### src/rtl/trap_pkg.sv
// Shared trap definitions: interrupt cause codes, mip/mie bit positions,
// the request FSM encoding and the fixed-priority pick.
package trap_pkg;

    localparam logic [3:0] IRQ_MSI = 4'd3;
    localparam logic [3:0] IRQ_MTI = 4'd7;
    localparam logic [3:0] IRQ_MEI = 4'd11;

    localparam int MSIP_BIT = 3;
    localparam int MTIP_BIT = 7;
    localparam int MEIP_BIT = 11;

    typedef enum logic [1:0] {
        IDLE    = 2'd0,
        REQ     = 2'd1,
        IN_TRAP = 2'd2
    } irq_state_e;

    // Fixed priority MEI > MSI > MTI; only meaningful when eligible != 0.
    function automatic logic [3:0] irq_pick(input logic [63:0] eligible);
        if (eligible[MEIP_BIT]) return IRQ_MEI;
        if (eligible[MSIP_BIT]) return IRQ_MSI;
        return IRQ_MTI;
    endfunction

endpackage

### src/rtl/irq_controller_if.sv
// CSR/trap-handler side bundle of the interrupt controller. The master drives
// writes, enables and handshakes; the slave (irq_controller) returns state.
interface irq_controller_if;

    logic        ext_irq;
    logic        msip_we;
    logic        msip_wdata;
    logic        mtime_we;
    logic        mtimecmp_we;
    logic [63:0] wdata;
    logic [63:0] mie;
    logic        mstatus_mie;
    logic        exc_en;
    logic        trap_taken;
    logic        mret;
    logic        irq_en;
    logic [3:0]  irq_code;
    logic [63:0] irq_val;
    logic [63:0] mip;
    logic [63:0] mtime;
    logic [63:0] mtimecmp;

    modport master (
        output ext_irq, msip_we, msip_wdata, mtime_we, mtimecmp_we, wdata,
               mie, mstatus_mie, exc_en, trap_taken, mret,
        input  irq_en, irq_code, irq_val, mip, mtime, mtimecmp
    );

    modport slave (
        input  ext_irq, msip_we, msip_wdata, mtime_we, mtimecmp_we, wdata,
               mie, mstatus_mie, exc_en, trap_taken, mret,
        output irq_en, irq_code, irq_val, mip, mtime, mtimecmp
    );

endinterface

### src/rtl/irq_timer.sv
// Machine timer: prescaler, 64-bit mtime/mtimecmp and the registered MTIP compare.
module irq_timer #(
    parameter int unsigned TICK_DIV = 16
) (
    input  logic        clk,
    input  logic        rst,
    input  logic        mtime_we,
    input  logic        mtimecmp_we,
    input  logic [63:0] wdata,
    output logic [63:0] mtime,
    output logic [63:0] mtimecmp,
    output logic        mtip
);

    logic [15:0] presc;
    logic        tick;

    assign tick = (presc == 16'(TICK_DIV - 1));

    // NOTE: sequential state uses non-blocking assignments only, so every
    // right-hand side below sees the value from before this edge.
    always_ff @(posedge clk) begin
        if (!rst) begin
            presc    <= '0;
            mtime    <= '0;
            mtimecmp <= '1;
            mtip     <= 1'b0;
        end else begin
            presc <= tick ? '0 : presc + 16'd1;
            // A write on a tick cycle wins and that increment is dropped.
            if (mtime_we)
                mtime <= wdata;
            else if (tick)
                mtime <= mtime + 64'd1;
            if (mtimecmp_we)
                mtimecmp <= wdata;
            mtip <= (mtime >= mtimecmp);
        end
    end

endmodule

### src/rtl/irq_controller.sv
// Machine-mode interrupt source block: forms mip, masks with mie/mstatus.MIE,
// picks by priority and holds one request until trap_taken, blocking until mret.
module irq_controller
    import trap_pkg::*;
#(
    parameter int unsigned TICK_DIV    = 16,
    parameter int unsigned SYNC_STAGES = 2
) (
    input logic             clk,
    input logic             rst,
    irq_controller_if.slave bus
);

    logic [SYNC_STAGES-1:0] sync_q;
    logic                   meip_q;
    logic                   msip_q;
    logic                   mtip;
    logic [63:0]            mip_w;
    logic [63:0]            eligible;
    irq_state_e             state;
    logic                   irq_en_q;
    logic [3:0]             irq_code_q;

    irq_timer #(.TICK_DIV(TICK_DIV)) u_timer (
        .clk         (clk),
        .rst         (rst),
        .mtime_we    (bus.mtime_we),
        .mtimecmp_we (bus.mtimecmp_we),
        .wdata       (bus.wdata),
        .mtime       (bus.mtime),
        .mtimecmp    (bus.mtimecmp),
        .mtip        (mtip)
    );

    // NOTE: default every bit first so no path through the block leaves
    // mip_w unassigned, which would infer a latch.
    always_comb begin
        mip_w           = '0;
        mip_w[MSIP_BIT] = msip_q;
        mip_w[MTIP_BIT] = mtip;
        mip_w[MEIP_BIT] = meip_q;
    end

    assign eligible     = mip_w & bus.mie & {64{bus.mstatus_mie}};
    assign bus.mip      = mip_w;
    assign bus.irq_en   = irq_en_q;
    assign bus.irq_code = irq_code_q;
    assign bus.irq_val  = '0;

    // ext_irq is asynchronous; meip_q adds the mip register after the chain.
    always_ff @(posedge clk) begin
        if (!rst) begin
            sync_q <= '0;
            meip_q <= 1'b0;
            msip_q <= 1'b0;
        end else begin
            sync_q <= {sync_q[SYNC_STAGES-2:0], bus.ext_irq};
            meip_q <= sync_q[SYNC_STAGES-1];
            if (bus.msip_we)
                msip_q <= bus.msip_wdata;
        end
    end

    always_ff @(posedge clk) begin
        if (!rst) begin
            state      <= IDLE;
            irq_en_q   <= 1'b0;
            irq_code_q <= '0;
        end else begin
            unique case (state)
                IDLE: begin
                    if (eligible != '0 && !bus.exc_en) begin
                        state      <= REQ;
                        irq_en_q   <= 1'b1;
                        irq_code_q <= irq_pick(eligible);
                    end
                end
                // The request is never retracted or re-coded once issued.
                REQ: begin
                    if (bus.trap_taken) begin
                        state    <= IN_TRAP;
                        irq_en_q <= 1'b0;
                    end
                end
                IN_TRAP: begin
                    if (bus.mret)
                        state <= IDLE;
                end
                default: begin
                    state    <= IDLE;
                    irq_en_q <= 1'b0;
                end
            endcase
        end
    end

endmodule

### src/flat_wrapper.sv
// flat-port wrapper written by rule: the top's interface ports become plain ports
module irq_controller_flat import trap_pkg::*;
#(
    parameter int unsigned TICK_DIV    = 16,
    parameter int unsigned SYNC_STAGES = 2
)
  (clk, rst, bus_ext_irq, bus_msip_we, bus_msip_wdata, bus_mtime_we, bus_mtimecmp_we, bus_wdata, bus_mie, bus_mstatus_mie, bus_exc_en, bus_trap_taken, bus_mret, bus_irq_en, bus_irq_code, bus_irq_val, bus_mip, bus_mtime, bus_mtimecmp);
  irq_controller_if bus_i ();
  input logic clk;
  input logic rst;
  input wire logic [$bits(bus_i.ext_irq)-1:0] bus_ext_irq;
  input wire logic [$bits(bus_i.msip_we)-1:0] bus_msip_we;
  input wire logic [$bits(bus_i.msip_wdata)-1:0] bus_msip_wdata;
  input wire logic [$bits(bus_i.mtime_we)-1:0] bus_mtime_we;
  input wire logic [$bits(bus_i.mtimecmp_we)-1:0] bus_mtimecmp_we;
  input wire logic [$bits(bus_i.wdata)-1:0] bus_wdata;
  input wire logic [$bits(bus_i.mie)-1:0] bus_mie;
  input wire logic [$bits(bus_i.mstatus_mie)-1:0] bus_mstatus_mie;
  input wire logic [$bits(bus_i.exc_en)-1:0] bus_exc_en;
  input wire logic [$bits(bus_i.trap_taken)-1:0] bus_trap_taken;
  input wire logic [$bits(bus_i.mret)-1:0] bus_mret;
  output wire logic [$bits(bus_i.irq_en)-1:0] bus_irq_en;
  output wire logic [$bits(bus_i.irq_code)-1:0] bus_irq_code;
  output wire logic [$bits(bus_i.irq_val)-1:0] bus_irq_val;
  output wire logic [$bits(bus_i.mip)-1:0] bus_mip;
  output wire logic [$bits(bus_i.mtime)-1:0] bus_mtime;
  output wire logic [$bits(bus_i.mtimecmp)-1:0] bus_mtimecmp;
  assign bus_i.ext_irq = bus_ext_irq;
  assign bus_i.msip_we = bus_msip_we;
  assign bus_i.msip_wdata = bus_msip_wdata;
  assign bus_i.mtime_we = bus_mtime_we;
  assign bus_i.mtimecmp_we = bus_mtimecmp_we;
  assign bus_i.wdata = bus_wdata;
  assign bus_i.mie = bus_mie;
  assign bus_i.mstatus_mie = bus_mstatus_mie;
  assign bus_i.exc_en = bus_exc_en;
  assign bus_i.trap_taken = bus_trap_taken;
  assign bus_i.mret = bus_mret;
  assign bus_irq_en = bus_i.irq_en;
  assign bus_irq_code = bus_i.irq_code;
  assign bus_irq_val = bus_i.irq_val;
  assign bus_mip = bus_i.mip;
  assign bus_mtime = bus_i.mtime;
  assign bus_mtimecmp = bus_i.mtimecmp;
  irq_controller #(.TICK_DIV(TICK_DIV), .SYNC_STAGES(SYNC_STAGES)) u_core (.clk(clk), .rst(rst), .bus(bus_i));
endmodule
### config.mk
export PLATFORM = asap7
export DESIGN_NAME = irq_controller_flat
export DESIGN_NICKNAME = d
export VERILOG_FILES = /design/src/rtl/trap_pkg.sv /design/src/rtl/irq_controller_if.sv /design/src/rtl/irq_timer.sv /design/src/rtl/irq_controller.sv /design/src/flat_wrapper.sv
export SDC_FILE = /design/constraint.sdc
export NUM_CORES = 1
export LEC_CHECK = 0
export ABC_AREA = 1
export BUFFER_PORTS_ARGS = -buffer_cell BUFx4_ASAP7_75t_R
export CELL_PAD_IN_SITES_DETAIL_PLACEMENT = 0
export CELL_PAD_IN_SITES_GLOBAL_PLACEMENT = 1
export CORE_AREA = 3 3 22.3 22.5
export CORNER = TC
export DETAILED_ROUTE_END_ITERATION = 8
export DIE_AREA = 0 0 25.3 25.5
export PLACE_DENSITY = 0.85
export SYNTH_ARGS = -nofsm -noshare
export SYNTH_HDL_FRONTEND = slang
export SYNTH_SLANG_ARGS = --single-unit
### constraint.sdc
# times in ps, capacitances in fF
create_clock -name clk -period 746 [get_ports clk]
set_clock_uncertainty 15 [all_clocks]
set_input_delay 74.6 -clock clk [delete_from_list [all_inputs] [get_ports clk]]
set_output_delay 74.6 -clock clk [all_outputs]
set_load 2 [all_outputs]
==> results.txt, run 1 <==
----------------------------------------------------
[Final layout]
  Area added between synthesis and finish ... 15.0%
  Total number of nets in the final design ... 1707
  Final std cell area, no fill ... 181 µm²
  Antenna Diode Count ... 0
  Fraction of layout cells with a size suffix above 1 ... 30.2%

[Die]
  Initial core utilization ... 42.8%
  Number of placement rows ... 71
  Die Outline Area ... 645 µm²
  I/O pin count ... 400
  Core area ... 369 µm²
  DIE WIDTH ... 25.3 µm
  Die Y ... 25.5 µm

[Worst setup path]
  Worst EP arrival ... 564 ps
  Type of element capturing the critical path ... flip-flop
  Critical path peak fanout ... 38
  Worst setup path class ... flip-flop to flip-flop
  Required time reported for the critical path endpoint ... 810 ps
  Type of origin of the critical path ... flip-flop

[Place]
  Gp weighted congestion ... 0.550
  Worst slack at placement ... 252 ps
  Port Buf Inserts ... 213
  Sum of net half-perimeters after detailed placement ... 3.61 mm
  Area after DPL ... 175 µm²

[Logic synthesis]
  Most common library cells after synthesis ... 190 x INVx1, 180 x BUFx2, 161 x AO21x1
  Primary FF master, synth ... DFFHQNx1
  Netlist area before placement ... 158 µm²
  Register area share after synthesis ... 28.7%
  Post-synth top area share ... 28.7%
  Total number of yosys warnings ... 1
  Most repeated cell in the gate-level netlist after synthesis ... INVx1
  Top cells by area in the synthesized netlist ... DFFHQNx1 29%, AO21x1 8.9%, BUFx2 8.3%, INVx1 5.3%, NOR2x1 5.1%
  Cell type with the largest total area after synthesis ... DFFHQNx1
  Flip-flop and latch count after synthesis ... 155
  Unique masters post-synth ... 40
  Fraction of registers with async set or reset after synthesis ... 0%
  Post-Syn Instances ... 1390
  Mean cell area of the mapped netlist ... 0.113 µm²

[Timing]
  Setup slack of the critical path after layout ... 245 ps
  Final cycle utilization of the critical path ... 67.1%
  Relative slew slack ... 17.6%
  RSZ-0062 raised after global routing ... false
  Worst slew pin tran ... 264 ps
  Total count of hold-check failures in the final report ... 0
  Final setup vio count ... 0
  Count of final max-slew check failures ... 0
  Achievable frequency ... 2000 MHz
  Total negative slack ... 0 ps
  Final min period ... 501 ps
  Worst hold slack across all endpoints ... 5.84 ps

[Route]
  Via count ... 12000
  Ratio of routed vias to standard cells ... 6.95
  Post-route antenna net violation count ... 0
  Initial drt markers ... 144
  1st-pass router iterations ... 4
  DRC viols ... 0
  Routed len/inst ... 2.64 µm
  Sum of routed wire length over all layers ... 4.55 mm

[CTS]
  Clock-pin slew on the worst setup and hold paths ... 16 ps
  Number of buffers created by CTS ... 17
  Clock latency of the later-clocked register in the worst-skew pair ... 88 ps
  CTS tree ... done
  Clock root buffer ... BUFx4
  CTS resizes ... 0
  TritonCTS sink count ... 155
  CTS H-Tree Depth ... 4
  Number of buffers on the longest clock path ... 2

[Pwr]
  Power consumption ... 675 µW
  Peak ir drop on the vdd network ... 0.00152 V
  Power density over cell area ... 3730 nW/µm²
  LEAKAGE ... 159 nW

[Global routing]
  Via count of the first global-routing pass ... 11200
  Leftover overflow at the end of global routing ... 0
  First-pass GRT wire length ... 6.61 mm
  Pin count of the biggest net entering global routing ... 67
  All-layer global routing usage ... 8.25%

[Job]
  Max_cap viols ... 0

[Outcome]
  Run status ... completed

[Hold path]
  Kind of path behind the tightest hold check ... primary input to flip-flop

----------------------------------------------------
-- path summary, 6_finish.rpt --
| check | start | endpoint | slack, ps | cells after the start |
|---|---|---|---|---|
| max | u_core.u_timer.presc[9]$_SDFF_PP0_ | u_core.u_timer.mtime[36]$_SDFFE_PN0P_ | 245 | 8 |
| min | bus_wdata[23] | u_core.u_timer.mtime[23]$_SDFFE_PN0P_ | 6 | 3 |
| max reg2reg | u_core.u_timer.presc[9]$_SDFF_PP0_ | u_core.u_timer.mtime[36]$_SDFFE_PN0P_ | 245 | 8 |
| min reg2reg | u_core.sync_q[0]$_SDFF_PN0_ | u_core.sync_q[1]$_SDFF_PN0_ | 34 | 1 |
-- stage by stage --
stage               utilization, %  std cells
floorplan                        -       1514
global placement              47.4       1681
detailed placement            47.4       1681
CTS                           49.0       1711
global route                  49.2       1720
finish                        49.2       1720
-- routing by layer --
layer,routed length [µm],part of all wire [%],global-route usage (%)
M7,0,0,0
M6,0,0,0
M5,327,7.2,3.40
M4,612,13,5.21
M3,2020,44,15.7
M2,1590,35,16.2
-- kinds of logic (layout without fill, tap and decap cells) --
| kind of cell | count (synthesis) | count (layout) | synth area share (%) |
|---|---|---|---|
| adders and majority gates | 22 | 22 | 1.83 |
| and+or+nand+nor | 394 | 394 | 24.6 |
| DFF | 155 | 155 | 28.7 |
| other | 1 | 125 | 0.0278 |
| xor gates and xnor gates | 54 | 54 | 5.51 |
| buffers and inverters | 401 | 465 | 15.2 |
| AOI/OAI and AO/OA | 363 | 363 | 24.2 |
-- worst max-delay path: stages (launching register included) --
cell and delay, ps:
DFFHQNx1 69, AND4x1 42, AND3x1 38, NAND2x2 28
NAND2x1 61, INVx2 102, BUFx3 62, AO22x1 35
OA21x2 25
-- registers in the layout, summed over array words and instances, names as in the netlist --
register,count
u_core.meip_q,1
u_core.bus.irq_en,1
u_core.u_timer.presc,16
u_core.sync_q,2
u_core.u_timer.mtip,1
u_core.state,2
u_core.u_timer.mtimecmp,64
u_core.u_timer.mtime,64
u_core.bus.irq_code,3
u_core.msip_q,1
-- layout by cell type (no fill, tap or decap), drive strengths merged --
| cell type | instances |
|---|---|
| AND3 | 68 |
| DFFHQN | 155 |
| AND2 | 47 |
| MAJ | 22 |
| AND5 | 4 |
| AOI22 | 29 |
| OA21 | 53 |
| OAI21 | 33 |
| OR4 | 7 |
| INV | 210 |
| XNOR2 | 29 |
| NOR3 | 5 |
| NAND3 | 31 |
| AO22 | 23 |
| AND4 | 14 |
| BUF | 255 |
| TIELO | 125 |
| OR3 | 21 |
| OA211 | 3 |
| OAI22 | 1 |
| XOR2 | 25 |
| AOI21 | 60 |
| OR2 | 4 |
| AO21 | 161 |
| NAND2 | 96 |
| NOR2 | 97 |
-- report_power, final --
group | internal [mW] | leakage, nW | switching, mW | total (mW)
registers | 0.261 | 34.7 | 0.0169 | 0.278
clock network | 0.152 | 8.32 | 0.0973 | 0.250
logic | 0.0712 | 116 | 0.0769 | 0.148
total | 0.484 | 159 | 0.191 | 0.675
-- what timing repair did --
action	in CTS	in global routing
hold buffers	1	9
endpoints found under the hold margin	1	9
setup buffers	0	0
-- area by class of cell --
class | instances | area, µm²
timing repair buffer | 228 | 23.0
clock buffer | 27 | 5.48
sequential | 155 | 45.2
clock inverter | 2 | 0.146
fill | 2006 | 187
tap | 142 | 4.14
inverter | 208 | 9.43
tie | 125 | 5.47
multi-input combinational | 833 | 88.4
No activity file was read; power rests on OpenSTA's default activity.
==> run 2: changes to the inputs <==
CORE_AREA = 3 3 24.1 24.3   (was 3 3 22.3 22.5)
DIE_AREA = 0 0 27.1 27.3   (was 0 0 25.3 25.5)
PLACE_DENSITY = 0.76   (was 0.85)
clock period = 450 ps   (was 746 ps; I/O delays follow)
==> results.txt, run 2 (synthesis results as in run 1) <==
----------------------------------------------------
[Timing]
  Total count of hold-check failures in the final report ... 0 (unchanged)
  Achievable frequency ... 2540 MHz (+27%)
  Total negative slack ... 0 ps (unchanged)
  Final min period ... 393 ps (-107 ps)
  RSZ-0062 raised after global routing ... false
  Final setup vio count ... 0 (unchanged)
  Relative slew slack ... 57.9% (+40 points)
  Final cycle utilization of the critical path ... 87.4% (+20 points)
  Worst slew pin tran ... 135 ps (-129 ps)
  Count of final max-slew check failures ... 0 (unchanged)

[Hold path]
  Launch instance of the worst min-delay path ... bus_mstatus_mie
  Kind of path behind the tightest hold check ... primary input to flip-flop

[Worst setup path]
  Type of element capturing the critical path ... flip-flop
  Largest stage delay on the critical path ... 80 ps (-22 ps)
  Startpoint of the worst-slack reg-to-reg timing path ... u_core.u_timer.mtime[0]$_SDFFE_PN0P_
  Cell Chain, Critical Path ... NOR2x2 > NAND2x2 > NOR2x2 > AND2x4 > NAND2x2 > NOR2x2 > NAND2x2 > NOR2x2 > NAND2x1 > XOR2x1 > AOI21x1 > BUFx2
  Worst EP arrival ... 460 ps (-105 ps)
  Type of origin of the critical path ... flip-flop
  Required time reported for the critical path endpoint ... 516 ps (-293 ps)
  Cell with the largest stage delay on the worst path ... DFFHQNx1
  Critical path peak fanout ... 9 (-76%)
  Setup crit start ... u_core.u_timer.mtime[0]$_SDFFE_PN0P_
  Worst setup path class ... flip-flop to flip-flop
  Crit-path most repeated cell ... NOR2x2

[Place]
  Sum of net half-perimeters after detailed placement ... 3.84 mm (+6.2%)
  Gp weighted congestion ... 0.556 (+1.2%)
  Port Buf Inserts ... 213 (unchanged)

[Die]
  Number of placement rows ... 78 (+9.9%)
  Initial core utilization ... 35.5% (-7.2 points)
  Die Y ... 27.3 µm (+7.1%)
  I/O pin count ... 400 (unchanged)
  Die Outline Area ... 740 µm² (+15%)
  Core area ... 444 µm² (+20%)
  DIE WIDTH ... 27.1 µm (+7.1%)

[Global routing]
  First-pass GRT wire length ... 6.98 mm (+5.6%)
  Via count of the first global-routing pass ... 11800 (+5.3%)
  Leftover overflow at the end of global routing ... 0 (unchanged)
  Pin count of the biggest net entering global routing ... 65 (-3.0%)
  All-layer global routing usage ... 7.65% (-0.60 points)

[Final layout]
  Area added between synthesis and finish ... 23.6%
  Filler Cells Inserted ... 2318 (+16%)
  Fraction of layout cells with a size suffix above 1 ... 37.2% (+7.0 points)
  Total number of nets in the final design ... 1881 (+10%)
  Registers with the most flip-flops ... u_core.u_timer.mtime x64, u_core.u_timer.mtimecmp x64, u_core.u_timer.presc x16
  Post-route core utilization ... 43.9% (-5.3 points)
  Most common cell after layout, fill and taps aside ... BUFx4
  Antenna Diode Count ... 0 (unchanged)
  Top library cells by usage in the layout, fill and taps aside ... 214 x BUFx4, 187 x INVx1, 177 x BUFx2

[Pwr]
  Peak ir drop on the vdd network ... 0.00242 V (+59%)
  LEAKAGE ... 172 nW (+8.3%)
  Power density over cell area ... 5910 nW/µm² (+59%)

[Route]
  Routed len/inst ... 2.55 µm (-3.5%)
  Sum of routed wire length over all layers ... 4.88 mm (+7.2%)
  Ratio of routed vias to standard cells ... 6.72 (-3.3%)
  Post-route antenna net violation count ... 0 (unchanged)
  Initial drt markers ... 158 (+9.7%)
  1st-pass router iterations ... 4 (unchanged)
  Via count ... 12800 (+7.4%)
  DRC viols ... 0 (unchanged)

[CTS]
  TritonCTS sink count ... 155 (unchanged)
  Number of buffers created by CTS ... 17 (unchanged)
  CTS resizes ... 0 (unchanged)
  CTS tree ... done
  Clock-pin slew on the worst setup and hold paths ... 17 ps (about the same)
  Clock root buffer ... BUFx4
  Number of buffers on the longest clock path ... 2 (unchanged)
  CTS H-Tree Depth ... 4 (unchanged)
  Clock latency of the later-clocked register in the worst-skew pair ... 95 ps (+7 ps)

[Outcome]
  Run status ... completed

[Job]
  Max_cap viols ... 0 (unchanged)

----------------------------------------------------
-- run 2: changes by cell type in the layout (fill, tap and decap cells not counted) --
| cell | delta |
|---|---|
| BUFx10 | -1 |
| INVx3 | +1 |
| BUFx6f | +3 |
| INVx6 | +2 |
| BUFx3 | +6 |
| BUFx2 | +166 |
-- run 2: final timing paths --
path / endpoint / slack [ps] / cells past startpoint
worst max-delay path: u_core.u_timer.mtime[62]$_SDFFE_PN0P_ / 57 / 12
worst min-delay path: u_core.bus.irq_code[3]$_SDFFE_PN0P_ / 7 / 5
worst max register to register: u_core.u_timer.mtime[62]$_SDFFE_PN0P_ / 57 / 12
worst min register to register: u_core.sync_q[1]$_SDFF_PN0_ / 34 / 1
-- run 2: final cells by class --
| class | count | area (µm²) | area share (%) |
|---|---|---|---|
| inverters | 208 | 9.43 | 4.84 |
| multi-input cells | 833 | 88.4 | 45.4 |
| clock buffers | 27 | 5.35 | 2.75 |
| tie cells | 125 | 5.47 | 2.81 |
| clock inverters | 5 | 0.452 | 0.232 |
| flip-flops and latches | 155 | 45.2 | 23.2 |
| well taps | 156 | 4.55 | 2.34 |
| repair buffers | 402 | 36.0 | 18.5 |
-- run 2: metal layers --
| metal | track usage [%] | up-vias | routed length, µm |
|---|---|---|---|
| M5 | 3.01 | 0 | 335 |
| M2 | 15.4 | 6894 | 1760 |
| M4 | 4.37 | 221 | 588 |
| M3 | 14.7 | 751 | 2190 |
| M1 | - | 4974 | - |
| M7 | 0 | - | 0 |
| M6 | 0 | 0 | 0 |
-- run 2: worst max-delay path: cells and delay by family (launching register included) --
| kind | cells | cell delay, ps |
|---|---|---|
| DFF | 1 | 80 |
| xor gates and xnor gates | 1 | 24 |
| AOI/OAI and AO/OA | 1 | 10 |
| buffers and inverters | 1 | 20 |
| and+or+nand+nor | 9 | 226 |
-- run 2: repair_timing --
| action | in CTS | in global routing |
|---|---|---|
| hold buffers | 140 | 35 |
| endpoints found under the hold margin | 132 | 39 |
| setup buffers | 0 | 0 |
-- run 2: stage by stage --
step | total power, mW | setup WS [ps] | hold WS [ps] | std cells | instance area [µm²]
finish | 1.15 | 56.8 | 6.69 | 1911 | 195
detailed placement | 0.718 | 68.0 | 34.3 | 1704 | 176
CTS | 1.15 | 61.6 | 0.00355 | 1876 | 192
floorplan | 0.659 | 122 | 33.2 | 1514 | 163
global route | 1.19 | 43.6 | 0.0648 | 1911 | 195
global placement | 0.717 | 72.0 | 34.8 | 1704 | 176
-- run 2: report_power, final --
group,switching (mW),total [mW],leakage [nW],internal [mW]
clock network,0.171,0.421,8.47,0.250
logic,0.135,0.272,129,0.136
registers,0.0275,0.459,34.7,0.432
total,0.334,1.15,172,0.818
==> run 3: changes to the inputs <==
ABC_AREA = 0   (was 1)
CORE_AREA = 3 3 23.5 23.7   (was 3 3 24.1 24.3)
DIE_AREA = 0 0 26.5 26.7   (was 0 0 27.1 27.3)
PLACE_DENSITY = 0.75   (was 0.76)
==> results.txt, run 3 <==
----------------------------------------------------
[Die]
  Initial core utilization ... 35.0% (-0.56 points)
  DIE WIDTH ... 26.5 µm (-2.2%)
  I/O pin count ... 400 (unchanged)
  Die Outline Area ... 708 µm² (-4.4%)
  Die Y ... 26.7 µm (-2.2%)
  Number of placement rows ... 75 (-3.8%)
  Core area ... 414 µm² (-6.6%)

[Pwr]
  Peak ir drop on the vdd network ... 0.00258 V (+6.5%)
  Power consumption ... 1.14 mW (-1.4%)
  LEAKAGE ... 171 nW (-0.52%)
  Power density over cell area ... 6280 nW/µm² (+6.2%)

[Route]
  Sum of routed wire length over all layers ... 4.56 mm (-6.5%)
  Initial drt markers ... 226 (+43%)
  Routed len/inst ... 2.62 µm (+2.6%)
  Ratio of routed vias to standard cells ... 6.75 (+0.41%)
  Via count ... 11800 (-8.5%)
  Post-route antenna net violation count ... 0 (unchanged)
  1st-pass router iterations ... 4 (unchanged)
  DRC viols ... 0 (unchanged)

[Logic synthesis]
  Fraction of registers with async set or reset after synthesis ... 0% (unchanged)
  Total number of yosys warnings ... 1 (unchanged)
  Post-Syn Instances ... 1268 (-8.8%)
  Unique masters post-synth ... 34 (-15%)
  Post-synth top area share ... 31.2% (+2.5 points)
  Primary FF master, synth ... DFFHQNx1
  Flip-flop and latch count after synthesis ... 155 (unchanged)
  Cell type with the largest total area after synthesis ... DFFHQNx1
  Netlist area before placement ... 145 µm² (-8.0%)
  Top cells by area in the synthesized netlist ... DFFHQNx1 31%, BUFx2 9.4%, AO21x1 7.4%, NAND2x1 7.3%, OR2x2 5.1%
  Most repeated cell in the gate-level netlist after synthesis ... BUFx2
  Register area share after synthesis ... 31.2% (+2.5 points)
  Mean cell area of the mapped netlist ... 0.114 µm² (+0.83%)
  Most common library cells after synthesis ... 187 x BUFx2, 155 x DFFHQNx1, 149 x INVx1

[Global routing]
  Pin count of the biggest net entering global routing ... 69 (+6.2%)
  First-pass GRT wire length ... 6.59 mm (-5.5%)
  All-layer global routing usage ... 7.51% (-0.14 points)
  Leftover overflow at the end of global routing ... 0 (unchanged)
  Via count of the first global-routing pass ... 11100 (-5.3%)

[Final layout]
  Registers with the most flip-flops ... u_core.u_timer.mtime x64, u_core.u_timer.mtimecmp x64, u_core.u_timer.presc x16
  Total number of nets in the final design ... 1719 (-8.6%)
  Fraction of layout cells with a size suffix above 1 ... 41.4% (+4.2 points)
  Area added between synthesis and finish ... 24.7%
  Top library cells by usage in the layout, fill and taps aside ... 214 x BUFx4, 155 x DFFHQNx1, 146 x INVx1
  Most common cell after layout, fill and taps aside ... BUFx4
  Antenna Diode Count ... 0 (unchanged)

[Worst setup path]
  Cells on worst reg2reg path ... 8 (-4)
  Critical path peak fanout ... 11 (+2)
  Crit-path most repeated cell ... OR5x1
  Type of element capturing the critical path ... flip-flop
  Required time reported for the critical path endpoint ... 506 ps (-10 ps)
  Type of origin of the critical path ... flip-flop
  Crit path buffers/inverters ... 0 (-1)
  Largest stage delay on the critical path ... 63 ps (-17 ps)
  Worst EP arrival ... 493 ps (+33 ps)
  Worst-case register-to-register setup slack ... 13 ps (-44 ps)
  Cell family contributing the most delay on the critical path ... simple AND/OR/NAND/NOR gates
  Cell Chain, Critical Path ... OR4x1 > OR5x1 > OR5x1 > OR3x2 > OR5x1 > XNOR2x1 > OA21x2 > NOR2x2
  Cell with the largest stage delay on the worst path ... OR5x1
  Startpoint of the worst-slack reg-to-reg timing path ... u_core.u_timer.mtime[38]$_SDFFE_PN0P_
  Worst R2R End ... u_core.u_timer.mtime[63]$_SDFFE_PN0P_
  Worst setup path class ... flip-flop to flip-flop

[Timing]
  Relative slew slack ... 37.1% (-21 points)
  Worst hold slack across all endpoints ... 5.46 ps (-1.23 ps)
  Worst slew pin tran ... 201 ps (+66.5 ps)
  Final setup vio count ... 0 (unchanged)
  Final min period ... 437 ps (+43.6 ps)
  Total negative slack ... 0 ps (unchanged)
  Count of final max-slew check failures ... 0 (unchanged)
  RSZ-0062 raised after global routing ... false
  Final cycle utilization of the critical path ... 97.1% (+9.7 points)
  Total count of hold-check failures in the final report ... 0 (unchanged)
  Setup slack of the critical path after layout ... 13.2 ps (-43.6 ps)
  Achievable frequency ... 2290 MHz (-10%)

[CTS]
  TritonCTS sink count ... 155 (unchanged)
  Number of post-CTS setup repair buffers ... 0 (unchanged)
  Clock-pin slew on the worst setup and hold paths ... 18 ps (about the same)
  CTS H-Tree Depth ... 4 (unchanged)
  Clock latency of the later-clocked register in the worst-skew pair ... 88 ps (-7 ps)
  Clock root buffer ... BUFx4
  Number of buffers created by CTS ... 17 (unchanged)
  Number of buffers on the longest clock path ... 2 (unchanged)
  CTS tree ... done

[Outcome]
  Run status ... completed

[Place]
  Port Buf Inserts ... 213 (unchanged)
  Worst slack at placement ... 5.75 ps (-62.2 ps)
  Sum of net half-perimeters after detailed placement ... 3.66 mm (-4.6%)
  Gp weighted congestion ... 0.562 (+0.99%)

[Hold path]
  Launch instance of the worst min-delay path ... bus_wdata[53]
  Min-Delay Endpoint ... u_core.u_timer.mtime[53]$_SDFFE_PN0P_
  Kind of path behind the tightest hold check ... primary input to flip-flop
  Hold-critical path depth ... 5 (unchanged)

[Job]
  Max_cap viols ... 0 (unchanged)

----------------------------------------------------
## run 3: stage by stage
stage               instances  cell area (µm²)  util [%]
floorplan                1392              150         -
global placement         1615              168      40.4
detailed placement       1615              168      40.4
CTS                      1737              180      43.5
global route             1742              181      43.6
finish                   1742              181      43.6
## run 3: worst min-delay path: stages
cell     delay (ps)
BUFx2            15
BUFx4            25
NAND2x1          11
OA21x2           18
NOR2x1            8
## run 3: how the worst max path moves through the flow
stage	start	depth (start not counted)	end
2_1_floorplan	u_core.u_timer.mtime[4]$_SDFFE_PN0P_	10	u_core.u_timer.mtime[63]$_SDFFE_PN0P_
3_3_place_gp	u_core.u_timer.mtime[38]$_SDFFE_PN0P_	8	u_core.u_timer.mtime[63]$_SDFFE_PN0P_
3_5_place_dp	u_core.u_timer.mtime[38]$_SDFFE_PN0P_	8	u_core.u_timer.mtime[63]$_SDFFE_PN0P_
4_1_cts	u_core.u_timer.mtime[38]$_SDFFE_PN0P_	8	u_core.u_timer.mtime[63]$_SDFFE_PN0P_
5_1_grt	u_core.u_timer.mtime[38]$_SDFFE_PN0P_	8	u_core.u_timer.mtime[63]$_SDFFE_PN0P_
6_report	u_core.u_timer.mtime[38]$_SDFFE_PN0P_	8	u_core.u_timer.mtime[63]$_SDFFE_PN0P_
## run 3: logic make-up after synthesis
family	synth area share, %
buffers and inverters	14.2
XOR/XNOR	6.04
adder cells (fa/ha/maj)	1.36
AND/OR/NAND/NOR	27.4
flip-flops	31.2
other	0.0302
AO/OA/AOI/OAI	19.8
## run 3: repair_timing
item,in CTS,in global routing
gates resized for setup,0,1
setup endpoints to repair,0,3
hold endpoints to repair,121,5
hold buffers,91,5
## run 3: where the power goes
group	internal (mW)	switching (mW)	leakage (nW)
Sequential	0.429	0.0224	34.5
Combinational	0.122	0.114	127
Clock	0.281	0.166	9.40
Total	0.833	0.303	171
## run 3: layout make-up
cell class,count,area [µm²]
timing repair buffer,360,33.7
tap,150,4.37
tie,125,5.47
fill,2109,234
clock buffer,26,5.90
clock inverter,5,0.365
sequential,155,45.2
inverter,149,6.59
multi-input combinational,772,79.2
## run 3: per-layer routing
metal,GRT usage (%),wire (µm),vias up
M1,-,-,4615
M3,13.9,1990,722
M5,3.09,318,0
M6,0,0,0
M2,14.9,1640,6221
M4,4.99,614,195
M7,0,0,-
